--- config.mk ---
export PLATFORM = ihp-sg13g2
export DESIGN_NAME = acq_doppler_sched_flat
export DESIGN_NICKNAME = d
export VERILOG_FILES = /design/src/rtl/acq_doppler_sched_if.sv /design/src/rtl/acq_doppler_sched.sv /design/src/flat_wrapper.sv
export SDC_FILE = /design/constraint.sdc
export NUM_CORES = 1
export LEC_CHECK = 0
export BUFFER_PORTS_ARGS = -buffer_cell sg13g2_buf_4
export CAP_MARGIN = 25
export CORE_MARGIN = 30
export CORE_UTILIZATION = 45
export DETAILED_ROUTE_END_ITERATION = 6
export PLACE_DENSITY = 0.71
export SYNTH_ARGS = -nofsm -noshare
export SYNTH_HDL_FRONTEND = slang
export SYNTH_SLANG_ARGS = --single-unit
--- constraint.sdc ---
create_clock -name rx_clk -period 8.95 [get_ports rx_clk]
set_input_delay 0.4475 -clock rx_clk [delete_from_list [all_inputs] [get_ports rx_clk]]
set_output_delay 0.4475 -clock rx_clk [all_outputs]
set_load 0.02 [all_outputs]
--- src/rtl/acq_doppler_sched_if.sv ---
// Signal bundle between the Doppler acquisition scheduler, its software controls,
// the acquisition engine and the tracking loop.
interface acq_doppler_sched_if #(
  parameter int unsigned ACC_WIDTH     = 32,
  parameter int unsigned CORR_WIDTH    = 32,
  parameter int unsigned PRN_PHS_WIDTH = 14
);
  logic                     rx_start;
  logic                     rx_abort;
  logic                     rx_trk_lost;
  logic [ACC_WIDTH-1:0]     rx_bin_step;
  logic [CORR_WIDTH-1:0]    rx_threshold;
  logic                     rx_acq_done;
  logic [CORR_WIDTH-1:0]    rx_acq_peak;
  logic [PRN_PHS_WIDTH-1:0] rx_acq_phs;

  logic                     tx_acq_rst;
  logic [ACC_WIDTH-1:0]     tx_car_fcw;
  logic                     tx_trk_start;
  logic [ACC_WIDTH-1:0]     tx_trk_fcw;
  logic [PRN_PHS_WIDTH-1:0] tx_trk_phs;
  logic                     tx_busy;
  logic                     tx_locked;
  logic                     tx_fail;

  modport master (
    output rx_start, rx_abort, rx_trk_lost, rx_bin_step, rx_threshold,
           rx_acq_done, rx_acq_peak, rx_acq_phs,
    input  tx_acq_rst, tx_car_fcw, tx_trk_start, tx_trk_fcw, tx_trk_phs,
           tx_busy, tx_locked, tx_fail
  );

  modport slave (
    input  rx_start, rx_abort, rx_trk_lost, rx_bin_step, rx_threshold,
           rx_acq_done, rx_acq_peak, rx_acq_phs,
    output tx_acq_rst, tx_car_fcw, tx_trk_start, tx_trk_fcw, tx_trk_phs,
           tx_busy, tx_locked, tx_fail
  );
endinterface

--- src/rtl/acq_doppler_sched.sv ---
// Doppler bin search scheduler: sweeps the acquisition engine over 2*HALF_BINS+1
// carrier offsets, keeps the strongest peak and hands the winner to tracking.
module acq_doppler_sched #(
  parameter int unsigned ACC_WIDTH     = 32,
  parameter int unsigned CORR_WIDTH    = 32,
  parameter int unsigned PRN_PHS_WIDTH = 14,
  parameter int unsigned HALF_BINS     = 4,
  parameter int unsigned MAX_SWEEPS    = 3
) (
  input  logic                rx_clk,
  input  logic                rx_rst,
  acq_doppler_sched_if.slave  bus
);
  localparam int unsigned BIN_W = $clog2(HALF_BINS + 1) + 1;
  localparam int unsigned SWP_W = $clog2(MAX_SWEEPS + 1);
  localparam logic signed [BIN_W-1:0] BIN_MAX = BIN_W'(HALF_BINS);
  localparam logic signed [BIN_W-1:0] BIN_MIN = -BIN_MAX;

  typedef enum logic [2:0] {IDLE, ARM, DWELL, EVAL, LOCK, FAIL} state_e;

  state_e                   state_q, state_d;
  logic                     arm_cnt_q, arm_cnt_d;
  logic signed [BIN_W-1:0]  bin_q, bin_d;
  logic [SWP_W-1:0]         sweep_q, sweep_d;
  logic [CORR_WIDTH-1:0]    peak_q, peak_d;
  logic [PRN_PHS_WIDTH-1:0] phs_q, phs_d;
  logic [CORR_WIDTH-1:0]    best_peak_q, best_peak_d;
  logic [PRN_PHS_WIDTH-1:0] best_phs_q, best_phs_d;
  logic [ACC_WIDTH-1:0]     best_fcw_q, best_fcw_d;
  logic                     acq_rst_q, acq_rst_d;
  logic [ACC_WIDTH-1:0]     car_fcw_q, car_fcw_d;
  logic                     trk_start_q, trk_start_d;
  logic [ACC_WIDTH-1:0]     trk_fcw_q, trk_fcw_d;
  logic [PRN_PHS_WIDTH-1:0] trk_phs_q, trk_phs_d;
  logic                     busy_q, busy_d;
  logic                     locked_q, locked_d;
  logic                     fail_q, fail_d;

  logic                     restart;
  logic                     upd;
  logic [CORR_WIDTH-1:0]    new_peak;
  logic [PRN_PHS_WIDTH-1:0] new_phs;
  logic [ACC_WIDTH-1:0]     new_fcw;
  logic [SWP_W-1:0]         sweep_inc;

  // Carrier offset for a bin: sign-extended bin index times step, modulo 2^ACC_WIDTH.
  function automatic logic [ACC_WIDTH-1:0] fcw_of(input logic signed [BIN_W-1:0] b,
                                                  input logic [ACC_WIDTH-1:0]    step);
    logic [ACC_WIDTH-1:0] b_ext;
    b_ext = {{(ACC_WIDTH - BIN_W){b[BIN_W-1]}}, b};
    return b_ext * step;
  endfunction

  always_comb begin
    state_d     = state_q;
    arm_cnt_d   = arm_cnt_q;
    bin_d       = bin_q;
    sweep_d     = sweep_q;
    peak_d      = peak_q;
    phs_d       = phs_q;
    best_peak_d = best_peak_q;
    best_phs_d  = best_phs_q;
    best_fcw_d  = best_fcw_q;
    car_fcw_d   = car_fcw_q;
    trk_start_d = 1'b0;
    trk_fcw_d   = trk_fcw_q;
    trk_phs_d   = trk_phs_q;
    restart     = 1'b0;
    sweep_inc   = sweep_q + SWP_W'(1);

    // Strict compare keeps the earliest bin on equal peaks.
    upd      = peak_q > best_peak_q;
    new_peak = upd ? peak_q    : best_peak_q;
    new_phs  = upd ? phs_q     : best_phs_q;
    new_fcw  = upd ? car_fcw_q : best_fcw_q;

    if (bus.rx_abort) begin
      state_d = IDLE;
    end else begin
      unique case (state_q)
        IDLE:  restart = bus.rx_start;
        ARM: begin
          if (arm_cnt_q) state_d = DWELL;
          else           arm_cnt_d = 1'b1;
        end
        DWELL: begin
          if (bus.rx_acq_done) begin
            peak_d  = bus.rx_acq_peak;
            phs_d   = bus.rx_acq_phs;
            state_d = EVAL;
          end
        end
        EVAL: begin
          best_peak_d = new_peak;
          best_phs_d  = new_phs;
          best_fcw_d  = new_fcw;
          if (bin_q < BIN_MAX) begin
            bin_d   = bin_q + BIN_W'(1);
            state_d = ARM;
          end else if (new_peak > bus.rx_threshold) begin
            state_d     = LOCK;
            trk_start_d = 1'b1;
            trk_fcw_d   = new_fcw;
            trk_phs_d   = new_phs;
          end else if (sweep_inc == SWP_W'(MAX_SWEEPS)) begin
            sweep_d = sweep_inc;
            state_d = FAIL;
          end else begin
            sweep_d     = sweep_inc;
            best_peak_d = '0;
            best_phs_d  = '0;
            best_fcw_d  = '0;
            bin_d       = BIN_MIN;
            state_d     = ARM;
          end
        end
        LOCK:  restart = bus.rx_trk_lost;
        FAIL:  restart = bus.rx_start;
        default: state_d = IDLE;
      endcase
    end

    if (restart) begin
      state_d     = ARM;
      bin_d       = BIN_MIN;
      sweep_d     = '0;
      best_peak_d = '0;
      best_phs_d  = '0;
      best_fcw_d  = '0;
    end

    // Offset is presented on the same cycle the engine reset goes high.
    if (state_d == ARM && state_q != ARM) begin
      arm_cnt_d = 1'b0;
      car_fcw_d = fcw_of(bin_d, bus.rx_bin_step);
    end

    acq_rst_d = !(state_d inside {DWELL, EVAL});
    busy_d    = state_d inside {ARM, DWELL, EVAL};
    locked_d  = state_d == LOCK;
    fail_d    = state_d == FAIL;
  end

  always_ff @(posedge rx_clk) begin
    if (rx_rst) begin
      state_q     <= IDLE;
      arm_cnt_q   <= 1'b0;
      bin_q       <= BIN_MIN;
      sweep_q     <= '0;
      peak_q      <= '0;
      phs_q       <= '0;
      best_peak_q <= '0;
      best_phs_q  <= '0;
      best_fcw_q  <= '0;
      acq_rst_q   <= 1'b1;
      car_fcw_q   <= '0;
      trk_start_q <= 1'b0;
      trk_fcw_q   <= '0;
      trk_phs_q   <= '0;
      busy_q      <= 1'b0;
      locked_q    <= 1'b0;
      fail_q      <= 1'b0;
    end else begin
      state_q     <= state_d;
      arm_cnt_q   <= arm_cnt_d;
      bin_q       <= bin_d;
      sweep_q     <= sweep_d;
      peak_q      <= peak_d;
      phs_q       <= phs_d;
      best_peak_q <= best_peak_d;
      best_phs_q  <= best_phs_d;
      best_fcw_q  <= best_fcw_d;
      acq_rst_q   <= acq_rst_d;
      car_fcw_q   <= car_fcw_d;
      trk_start_q <= trk_start_d;
      trk_fcw_q   <= trk_fcw_d;
      trk_phs_q   <= trk_phs_d;
      busy_q      <= busy_d;
      locked_q    <= locked_d;
      fail_q      <= fail_d;
    end
  end

  assign bus.tx_acq_rst   = acq_rst_q;
  assign bus.tx_car_fcw   = car_fcw_q;
  assign bus.tx_trk_start = trk_start_q;
  assign bus.tx_trk_fcw   = trk_fcw_q;
  assign bus.tx_trk_phs   = trk_phs_q;
  assign bus.tx_busy      = busy_q;
  assign bus.tx_locked    = locked_q;
  assign bus.tx_fail      = fail_q;
endmodule

--- src/flat_wrapper.sv ---
// flat-port wrapper written by rule: the top's interface ports become plain ports
module acq_doppler_sched_flat 
#(
  parameter int unsigned ACC_WIDTH     = 32,
  parameter int unsigned CORR_WIDTH    = 32,
  parameter int unsigned PRN_PHS_WIDTH = 14,
  parameter int unsigned HALF_BINS     = 4,
  parameter int unsigned MAX_SWEEPS    = 3
)
  (rx_clk, rx_rst, bus_rx_start, bus_rx_abort, bus_rx_trk_lost, bus_rx_bin_step, bus_rx_threshold, bus_rx_acq_done, bus_rx_acq_peak, bus_rx_acq_phs, bus_tx_acq_rst, bus_tx_car_fcw, bus_tx_trk_start, bus_tx_trk_fcw, bus_tx_trk_phs, bus_tx_busy, bus_tx_locked, bus_tx_fail);
  acq_doppler_sched_if #(.ACC_WIDTH(ACC_WIDTH), .CORR_WIDTH(CORR_WIDTH), .PRN_PHS_WIDTH(PRN_PHS_WIDTH)) bus_i ();
  input  logic rx_clk;
  input  logic rx_rst;
  input wire logic [$bits(bus_i.rx_start)-1:0] bus_rx_start;
  input wire logic [$bits(bus_i.rx_abort)-1:0] bus_rx_abort;
  input wire logic [$bits(bus_i.rx_trk_lost)-1:0] bus_rx_trk_lost;
  input wire logic [$bits(bus_i.rx_bin_step)-1:0] bus_rx_bin_step;
  input wire logic [$bits(bus_i.rx_threshold)-1:0] bus_rx_threshold;
  input wire logic [$bits(bus_i.rx_acq_done)-1:0] bus_rx_acq_done;
  input wire logic [$bits(bus_i.rx_acq_peak)-1:0] bus_rx_acq_peak;
  input wire logic [$bits(bus_i.rx_acq_phs)-1:0] bus_rx_acq_phs;
  output wire logic [$bits(bus_i.tx_acq_rst)-1:0] bus_tx_acq_rst;
  output wire logic [$bits(bus_i.tx_car_fcw)-1:0] bus_tx_car_fcw;
  output wire logic [$bits(bus_i.tx_trk_start)-1:0] bus_tx_trk_start;
  output wire logic [$bits(bus_i.tx_trk_fcw)-1:0] bus_tx_trk_fcw;
  output wire logic [$bits(bus_i.tx_trk_phs)-1:0] bus_tx_trk_phs;
  output wire logic [$bits(bus_i.tx_busy)-1:0] bus_tx_busy;
  output wire logic [$bits(bus_i.tx_locked)-1:0] bus_tx_locked;
  output wire logic [$bits(bus_i.tx_fail)-1:0] bus_tx_fail;
  assign bus_i.rx_start = bus_rx_start;
  assign bus_i.rx_abort = bus_rx_abort;
  assign bus_i.rx_trk_lost = bus_rx_trk_lost;
  assign bus_i.rx_bin_step = bus_rx_bin_step;
  assign bus_i.rx_threshold = bus_rx_threshold;
  assign bus_i.rx_acq_done = bus_rx_acq_done;
  assign bus_i.rx_acq_peak = bus_rx_acq_peak;
  assign bus_i.rx_acq_phs = bus_rx_acq_phs;
  assign bus_tx_acq_rst = bus_i.tx_acq_rst;
  assign bus_tx_car_fcw = bus_i.tx_car_fcw;
  assign bus_tx_trk_start = bus_i.tx_trk_start;
  assign bus_tx_trk_fcw = bus_i.tx_trk_fcw;
  assign bus_tx_trk_phs = bus_i.tx_trk_phs;
  assign bus_tx_busy = bus_i.tx_busy;
  assign bus_tx_locked = bus_i.tx_locked;
  assign bus_tx_fail = bus_i.tx_fail;
  acq_doppler_sched #(.ACC_WIDTH(ACC_WIDTH), .CORR_WIDTH(CORR_WIDTH), .PRN_PHS_WIDTH(PRN_PHS_WIDTH), .HALF_BINS(HALF_BINS), .MAX_SWEEPS(MAX_SWEEPS)) u_core (.rx_clk(rx_clk), .rx_rst(rx_rst), .bus(bus_i));
endmodule
==> flow_metrics.tcl, run 1 <==
set metrics [dict create \
    required_ns 9.08 \
    ant_nets 0 \
    netSwitchingFraction 0.196 \
    initial_utilization 0.456 \
    synth_cells 2831 \
    taps 0 \
    power.density_nw_per_um2 63.4 \
    crit_path_frequent_cell "buf_1" \
    clock_latency_ns 0.26 \
    die_h_um 339 \
    hold_ws_ns 0.294 \
    route.vias.total 19800 \
    slowest_delay_ns 0.34 \
    yosys_register_bits 217 \
    power_frac_seq 0.537 \
    crit_type "register to register" \
    dieArea_um2 115000 \
    groute.usage.overall 0.0928 \
    syn_to_final_growth_pct 12.4 \
    fillers 4568 \
    min_path_type "register to register" \
    metal4_length_um 4950 \
    drt-total-wl_um 84200 \
    worst_slew_pin_slew_ns 0.636 \
    synthFlopType "dfrbpq_1" \
    drt-initial-drc-count 1288 \
    ios 199 \
    cts.htree.levels 2 \
    drcViolationCount 0 \
    numCtsBuffers 33 \
    crit_family "simple AND/OR/NAND/NOR gates" \
    routedWlPerCell_um 26.9 \
    dp_hpwl_um 70300 \
    seqCellArea_um2 10600 \
    endpoint_kind "register" \
    synth_area_um2 35100 \
    drv_fanout 0 \
    port_buffers 198 \
    routed-wl-metal3_um 35500 \
    p_int_mw 2.01 \
    num_antenna_cells 0 \
    p_sw_uw 490 \
    placedInstanceArea_um2 37900 \
    multi_input_area_um2 21000 \
    cp_slowest_cell "a221oi_1" \
    cts_tree "built" \
    finalCritPeriodShare 0.703 \
    fin_skew_ns 0.00837 \
    p_leak_nw 2520 \
    cts_root_buf "buf_16" \
    wl_metal2_um 43700 \
    num_rows 73 \
    power_mw 2.50 \
    synth.distinct_cells 40 \
    yosysWarnings 1 \
    cts_hold_buffers 0 \
    slew_headroom 0.747 \
    cts_resized 0 \
    slew_violations 0 \
    synth_area_per_cell_um2 12.4 \
    crit_path_start_kind "register" \
    grt_pass1_wl_um 131000 \
    stdcell_area_um2 39500 \
    yosysSeqAreaShare 0.303 \
    path_buf_inv 7 \
    viasPerCell 6.32 \
    worstPathArrival_ns 6.43 \
    fmax_ghz 0.159 \
    status "completed" \
    clockPowerShare 0.338 \
    antenna_found_initial 0 \
    gr-total-overflow 0 \
    clk_pin_slew_worst_paths_ns 0.02 \
    synth_top_area_cell "dfrbpq_1" \
    path_max_fanout 8 \
    routabilityCongestion 0.538 \
    drv_cap 0 \
    cts_setup_buffers 0 \
    drive_gt1_frac 0.0796 \
    fin_crit_ns 6.29 \
    nNetsFinal 3245 \
    firstDrtPassIters 5 \
    clock_path_buffers 3 \
    yosysTopAreaCellShare 0.303 \
    core_area_um2 77000 \
    setup_violations 0 \
    hold_viol 0 \
    synth_area_leaders "dfrbpq_1, nand2_1, a21oi_1, xnor2_1, nor2_1" \
    grt_pass1_vias 19000 \
    vdd_drop_max_mv 1.81 \
    grt_max_degree 9 \
    die_x_um 339 \
    cts.sinks 217 \
    rsz0062_at_grt "no" \
    final.setup.tns_ns 0 \
    combPwrFrac 0.125 \
]
-- state kept, by name, indices dropped and copies added, names as in the netlist --
register and flops:
u_core.bus.tx_locked 1, u_core.bus.tx_trk_phs 14, u_core.bus.tx_car_fcw 32, u_core.bus.tx_trk_fcw 32, u_core.sweep_q 2, u_core.best_phs_q 14, u_core.bus.tx_acq_rst 1, u_core.peak_q 32
u_core.best_fcw_q 32, u_core.bus.tx_busy 1, u_core.arm_cnt_q 1, u_core.bin_q 4, u_core.state_q 3, u_core.phs_q 14, u_core.bus.tx_trk_start 1, u_core.best_peak_q 32
u_core.bus.tx_fail 1
-- stage by stage --
| step | worst slack, ns | utilization | cells |
|---|---|---|---|
| 2_1_floorplan | 4.33 | - | 3047 |
| 3_3_place_gp | 2.96 | 0.493 | 3094 |
| 3_5_place_dp | 2.81 | 0.493 | 3094 |
| 4_1_cts | 2.78 | 0.513 | 3129 |
| 5_1_grt | 2.17 | 0.513 | 3129 |
| 6_report | 2.66 | 0.513 | 3129 |
-- final cells by class --
class | count | share of cell area
multi-input combinational | 2195 | 0.533
sequential | 217 | 0.269
timing repair buffer | 378 | 0.106
tie | 217 | 0.0399
clock buffer | 34 | 0.0391
inverter | 87 | 0.0120
clock inverter | 1 | 0.000138
-- tightest hold or removal path, stage by stage, from the launching register on --
cell and delay [ns]:
dfrbpq_1 0.17, nand2_1 0.03, a21oi_1 0.05
-- per-layer routing --
metal	vias to the layer above	GRT usage	part of all wire
Metal2	8922	0.237	0.52
Metal3	807	0.140	0.42
Metal4	13	0.00481	0.059
Metal1	10000	-	-
Metal5	-	0	0.0010
-- cells by family (layout without fill, tap and decap cells) --
logic type | count (synthesis) | count (layout) | share of synthesized area
AOI/OAI and AO/OA | 642 | 642 | 0.183
xor gates and xnor gates | 192 | 192 | 0.0794
buffers and inverters | 418 | 500 | 0.0971
DFF | 217 | 217 | 0.303
muxes | 37 | 37 | 0.0191
other | 1 | 217 | 0.000207
and+or+nand+nor | 1324 | 1324 | 0.318
-- cells in the mapped netlist (all sizes together), types with 60 or more instances --
cell,instances
nand2,514
dfrbpq,217
inv,87
xnor2,139
nand2b,72
buf,331
nor2b,70
a21oi,337
o21ai,150
nor3,102
nor2,251
nand3,84
a221oi,60
-- power groups by stage --
| stage | Sequential, mW | Clock (mW) | Combinational (mW) |
|---|---|---|---|
| 2_1_floorplan | 1.35 | 0 | 0.210 |
| 3_3_place_gp | 1.35 | 0 | 0.302 |
| 3_5_place_dp | 1.35 | 0 | 0.310 |
| 4_1_cts | 1.34 | 0.852 | 0.311 |
| 5_1_grt | 1.34 | 0.890 | 0.346 |
| 6_report | 1.34 | 0.846 | 0.314 |
-- layout by cell type (no fill, tap or decap), drive strengths merged, types with 39 or more instances in the layout --
master and n:
a221oi 60, a21oi 337, nand2 514, nand3 84, xnor2 139, inv 88, xor2 53, a22oi 48
nand2b 72, o21ai 150, a21o 47, nand4 39, and2 55, tiehi 217, nor2b 70, dfrbpq 217
buf 412, nor3 102, nor2 251
-- final timing paths --
kind / from / end / slack (ns) / cells past startpoint
setup reg to reg: u_core.peak_q[26] / u_core.bus.tx_car_fcw[25] / 2.66 / 34
hold reg to reg: u_core.best_phs_q[6] / u_core.best_phs_q[6] / 0.29 / 2
hold / removal: u_core.best_phs_q[6] / u_core.best_phs_q[6] / 0.29 / 2
setup / recovery: u_core.peak_q[26] / u_core.bus.tx_car_fcw[25] / 2.66 / 34
(Power assumes the default switching activity.)
==> run 2: changes to the inputs <==
Clock period 8.95 ns to 6.4 ns, I/O delays scaled along.
==> flow_metrics.tcl, run 2 (synthesis results as in run 1) <==
set metrics [dict create \
    status "completed" \
    stdcell_count 3150 \
    netSwitchingFraction 0.198 \
    clk_pin_slew_worst_paths_ns 0.03 \
    endpoint_kind "register" \
    r2r.worst_path.cells 33 \
    drive_gt1_frac 0.0825 \
    min_path_type "primary input to register" \
    clockPowerShare 0.339 \
    combPwrFrac 0.126 \
    power.density_nw_per_um2 88.5 \
    drv_cap 0 \
    r2r_end "u_core.bus.tx_car_fcw[25]" \
    core_area_um2 77000 \
    numCtsBuffers 33 \
    num_rows 73 \
    cp_slowest_cell "nor4_1" \
    routedWlPerCell_um 27.0 \
    drt-total-wl_um 85000 \
    taps 0 \
    die_x_um 339 \
    dieArea_um2 115000 \
    drt-initial-drc-count 1228 \
    groute.usage.overall 0.0934 \
    fin_skew_ns 0.00839 \
    min_from "bus_rx_abort" \
    p_sw_uw 694 \
    crit_path_frequent_cell "a221oi_1" \
    ff2ff_setup_slack_ns 0.43 \
    slowest_delay_ns 0.27 \
    dp_hpwl_um 70500 \
    crit_path_start_kind "register" \
    grt_max_degree 9 \
    crit_type "register to register" \
    worstPathArrival_ns 6.10 \
    cts_root_buf "buf_16" \
    grt.metal2_usage 0.240 \
    syn_to_final_growth_pct 13.0 \
    finalCritPeriodShare 0.932 \
    path_max_fanout 8 \
    slew_headroom 0.784 \
    power_mw 3.51 \
    cts_tree "built" \
    cts.sinks 217 \
    clock_latency_ns 0.26 \
    ios 199 \
    slew_violations 0 \
    power_frac_seq 0.536 \
    stdcell_area_um2 39700 \
    final_cell_mix "nand2_1, a21oi_1, nor2_1, dfrbpq_1, tiehi" \
    port_buffers 198 \
    r2r_start "u_core.peak_q[26]" \
    ant_nets 0 \
    setup_violations 0 \
    vdd_drop_max_mv 3.77 \
    routabilityCongestion 0.549 \
    fin_crit_ns 5.97 \
    post-route-util 0.515 \
    die_h_um 339 \
    worst_slew_pin_slew_ns 0.543 \
    grt_pass1_wl_um 131000 \
    firstDrtPassIters 5 \
    placedInstanceArea_um2 38000 \
    gr-total-overflow 0 \
    final.setup.tns_ns 0 \
    grt_pass1_vias 19100 \
    metal3_usage 0.142 \
    initial_utilization 0.456 \
    drv_fanout 0 \
    p_int_mw 2.81 \
    antenna_found_initial 0 \
    dp_cells 3105 \
    nNetsFinal 3266 \
    hold_viol 0 \
    viasPerCell 6.36 \
    whs_path_depth 2 \
    final_common_cell "nand2_1" \
    fmax_ghz 0.168 \
    num_antenna_cells 0 \
    cts.htree.levels 2 \
    gr-usage-metal4 0.00179 \
    p_leak_nw 2510 \
    holdPathEnd "u_core.state_q[0]" \
    top_usage_layer "Metal2" \
    cts_hold_buffers 0 \
    drcViolationCount 0 \
    required_ns 6.54 \
    route.vias.total 20000 \
    clock_path_buffers 3 \
    fillers 4592 \
]
==> run 2: power groups by stage <==
stage / sequential (mW) / clock, mW / combinational [mW]
after global routing: 1.88 / 1.25 / 0.486
after CTS: 1.88 / 1.20 / 0.435
after detailed placement: 1.90 / 0 / 0.433
after floorplan: 1.89 / 0 / 0.294
final: 1.88 / 1.19 / 0.441
after global placement: 1.90 / 0 / 0.423
==> run 2: worst max-delay path: cells and delay by family, from the launching register on <==
family / cells / cell delay [ns]
multiplexers: 1 / 0.24
AO/OA/AOI/OAI: 9 / 1.56
AND/OR/NAND/NOR: 13 / 1.99
XOR/XNOR: 4 / 0.62
buffers and inverters: 6 / 1.18
flip-flops: 1 / 0.25
==> run 2: metrics by stage <==
step	setup slack (ns)	hold WS, ns
2_1_floorplan	1.78	0.273
3_3_place_gp	0.406	0.281
3_5_place_dp	0.179	0.288
4_1_cts	0.145	0.172
5_1_grt	-0.0211	0.184
6_report	0.434	0.227
==> run 2: repair_timing <==
item,CTS,global route
setup buffers,0,10
setup endpoints to repair,0,14
resized for setup,0,6
==> run 2: area by class of cell <==
class / count / area (µm²) / area share
multi-input combinational: 2195 / 21100 / 0.531
sequential: 217 / 10600 / 0.268
timing repair buffer: 399 / 4360 / 0.110
tie: 217 / 1570 / 0.0397
clock buffer: 34 / 1540 / 0.0389
inverter: 87 / 475 / 0.0120
clock inverter: 1 / 5.44 / 0.000137
==> run 2: routing by layer <==
layer | wire length, µm | up-vias
Metal3 | 36300 | 763
Metal1 | - | 10100
Metal5 | 48 | -
Metal2 | 44300 | 9190
Metal4 | 4300 | 7
==> run 2: worst max path at each step <==
stage,depth (start not counted),slack (ns),to,start
3_5_place_dp,32,0.18,u_core.bus.tx_car_fcw[30],u_core.peak_q[25]
5_1_grt,35,-0.02,u_core.bus.tx_car_fcw[30],u_core.best_peak_q[15]
6_report,33,0.43,u_core.bus.tx_car_fcw[25],u_core.peak_q[26]
2_1_floorplan,37,1.78,u_core.bus.tx_car_fcw[25],u_core.best_peak_q[15]
4_1_cts,32,0.14,u_core.bus.tx_car_fcw[30],u_core.peak_q[25]
3_3_place_gp,32,0.41,u_core.bus.tx_car_fcw[30],u_core.peak_q[25]
==> run 3: changes to the inputs <==
Settings changed: CORE_UTILIZATION 45 to 30, PLACE_DENSITY 0.71 to 0.54, RECOVER_POWER from default to 100.
==> flow_metrics.tcl, run 3 (synthesis results as in run 1) <==
set metrics [dict create \
    power.density_nw_per_um2 89.9 \
    routedWlPerCell_um 28.2 \
    initial_utilization 0.302 \
    required_ns 6.54 \
    gr-total-overflow 0 \
    routabilityCongestion 0.514 \
    stdcell_count 3149 \
    metal4_length_um 1830 \
    core_area_um2 116000 \
    num_rows 90 \
    nNetsFinal 3265 \
    drive_gt1_frac 0.0556 \
    final.setup.tns_ns 0 \
    antenna_found_initial 0 \
    cts_hold_buffers 0 \
    numCtsBuffers 33 \
    firstDrtPassIters 5 \
    dp_cells 3109 \
    clk_pin_slew_worst_paths_ns 0.03 \
    fin_skew_ns 0.0121 \
    endpoint_kind "register" \
    worstPathArrival_ns 6.10 \
    slew_headroom 0.718 \
    drv_fanout 0 \
    drt-initial-drc-count 912 \
    crit_path_frequent_cell "a221oi_1" \
    post-route-util 0.336 \
    crit_type "register to register" \
    hold_viol 0 \
    dp_hpwl_um 74200 \
    cts_root_buf "buf_16" \
    combPwrFrac 0.121 \
    worst_slew_pin_slew_ns 0.708 \
    final_cell_mix "nand2_1, a21oi_1, buf_1, nor2_1" \
    setup_violations 0 \
    p_int_mw 2.80 \
    finalCritPeriodShare 0.931 \
    grt_max_degree 9 \
    highest_layer "Metal5" \
    wl_metal2_um 44900 \
    netSwitchingFraction 0.200 \
    slew_violations 0 \
    cts_tree "built" \
    pre_cts_ws_ns 0.458 \
    final_common_cell "nand2_1" \
    drt-total-wl_um 88900 \
    routed-wl-metal3_um 42100 \
    fmax_ghz 0.168 \
    clockPowerShare 0.344 \
    finalWorstSetupSlack_ns 0.442 \
    ios 199 \
    ant_nets 0 \
    clock_path_buffers 3 \
    groute.usage.overall 0.0706 \
    num_antenna_cells 0 \
    port_buffers 198 \
    slowest_delay_ns 0.40 \
    rsz0062_at_grt "no" \
    path_max_fanout 8 \
    syn_to_final_growth_pct 11.2 \
    p_leak_nw 4930 \
    clock_latency_ns 0.26 \
    grt_pass1_vias 19600 \
    viasPerCell 6.07 \
    dieArea_um2 162000 \
    cp_slowest_cell "a221oi_1" \
    p_sw_uw 703 \
    die_h_um 402 \
    vdd_drop_max_mv 2.60 \
    crit_path_start_kind "register" \
    power_frac_seq 0.535 \
    drv_cap 0 \
    cts.sinks 217 \
    fillers 7945 \
    route.vias.total 19100 \
    die_x_um 402 \
    cts.htree.levels 2 \
    fin_crit_ns 5.96 \
    status "completed" \
    drcViolationCount 0 \
    grt_pass1_wl_um 136000 \
    taps 0 \
    min_path_type "primary input to register" \
]
-- run 3: cell count changes in the layout (fill, tap and decap cells not counted), sizes merged --
cell,change
buf,-1
-- run 3: what timing repair did --
| action | in CTS | in global routing |
|---|---|---|
| setup buffers | 0 | 5 |
| setup endpoints to repair | 0 | 13 |
| gates resized for setup | 0 | 2 |
-- run 3: routing by layer --
layer	vias to the layer above	track usage
Metal1	10100	-
Metal2	8708	0.164
Metal3	314	0.122
Metal4	6	0.000572
Metal5	-	0
-- run 3: path summary, 6_finish.rpt --
kind	start	end	slack [ns]	cells after the start
worst max-delay path	u_core.peak_q[26]	u_core.bus.tx_car_fcw[25]	0.44	31
worst min-delay path	bus_rx_abort	u_core.state_q[0]	0.22	2
worst max register to register	u_core.peak_q[26]	u_core.bus.tx_car_fcw[25]	0.44	31
worst min register to register	u_core.best_fcw_q[31]	u_core.best_fcw_q[31]	0.29	2
-- run 3: area by class of cell --
cell class	count	area, µm²	share of cell area
multi-input combinational	2195	21000	0.539
sequential	217	10600	0.272
timing repair buffer	398	3760	0.0962
tie	217	1570	0.0403
clock buffer	34	1540	0.0395
inverter	87	475	0.0122
clock inverter	1	5.44	0.000139
-- run 3: worst max-delay path: cells and delay by family, from the launching register on --
kind	cells	cell delay (ns)
flops	1	0.25
compound gates	8	1.57
simple gates	14	2.19
buf+inv	4	0.78
xor+xnor	4	0.81
mux	1	0.22
-- run 3: power by group through the flow --
stage / Combinational [mW] / Clock, mW / Sequential, mW
CTS: 0.438 / 1.22 / 1.88
global placement: 0.437 / 0 / 1.90
detailed placement: 0.437 / 0 / 1.90
global route: 0.475 / 1.27 / 1.88
finish: 0.424 / 1.21 / 1.88
floorplan: 0.294 / 0 / 1.89
-- run 3: per-stage QoR --
step / hold slack [ns] / instance area, µm² / power, mW
floorplan: 0.273 / 36700 / 2.19
global placement: 0.284 / 38100 / 2.33
detailed placement: 0.287 / 38100 / 2.33
CTS: 0.176 / 39600 / 3.54
global route: 0.175 / 39000 / 3.63
finish: 0.220 / 39000 / 3.51
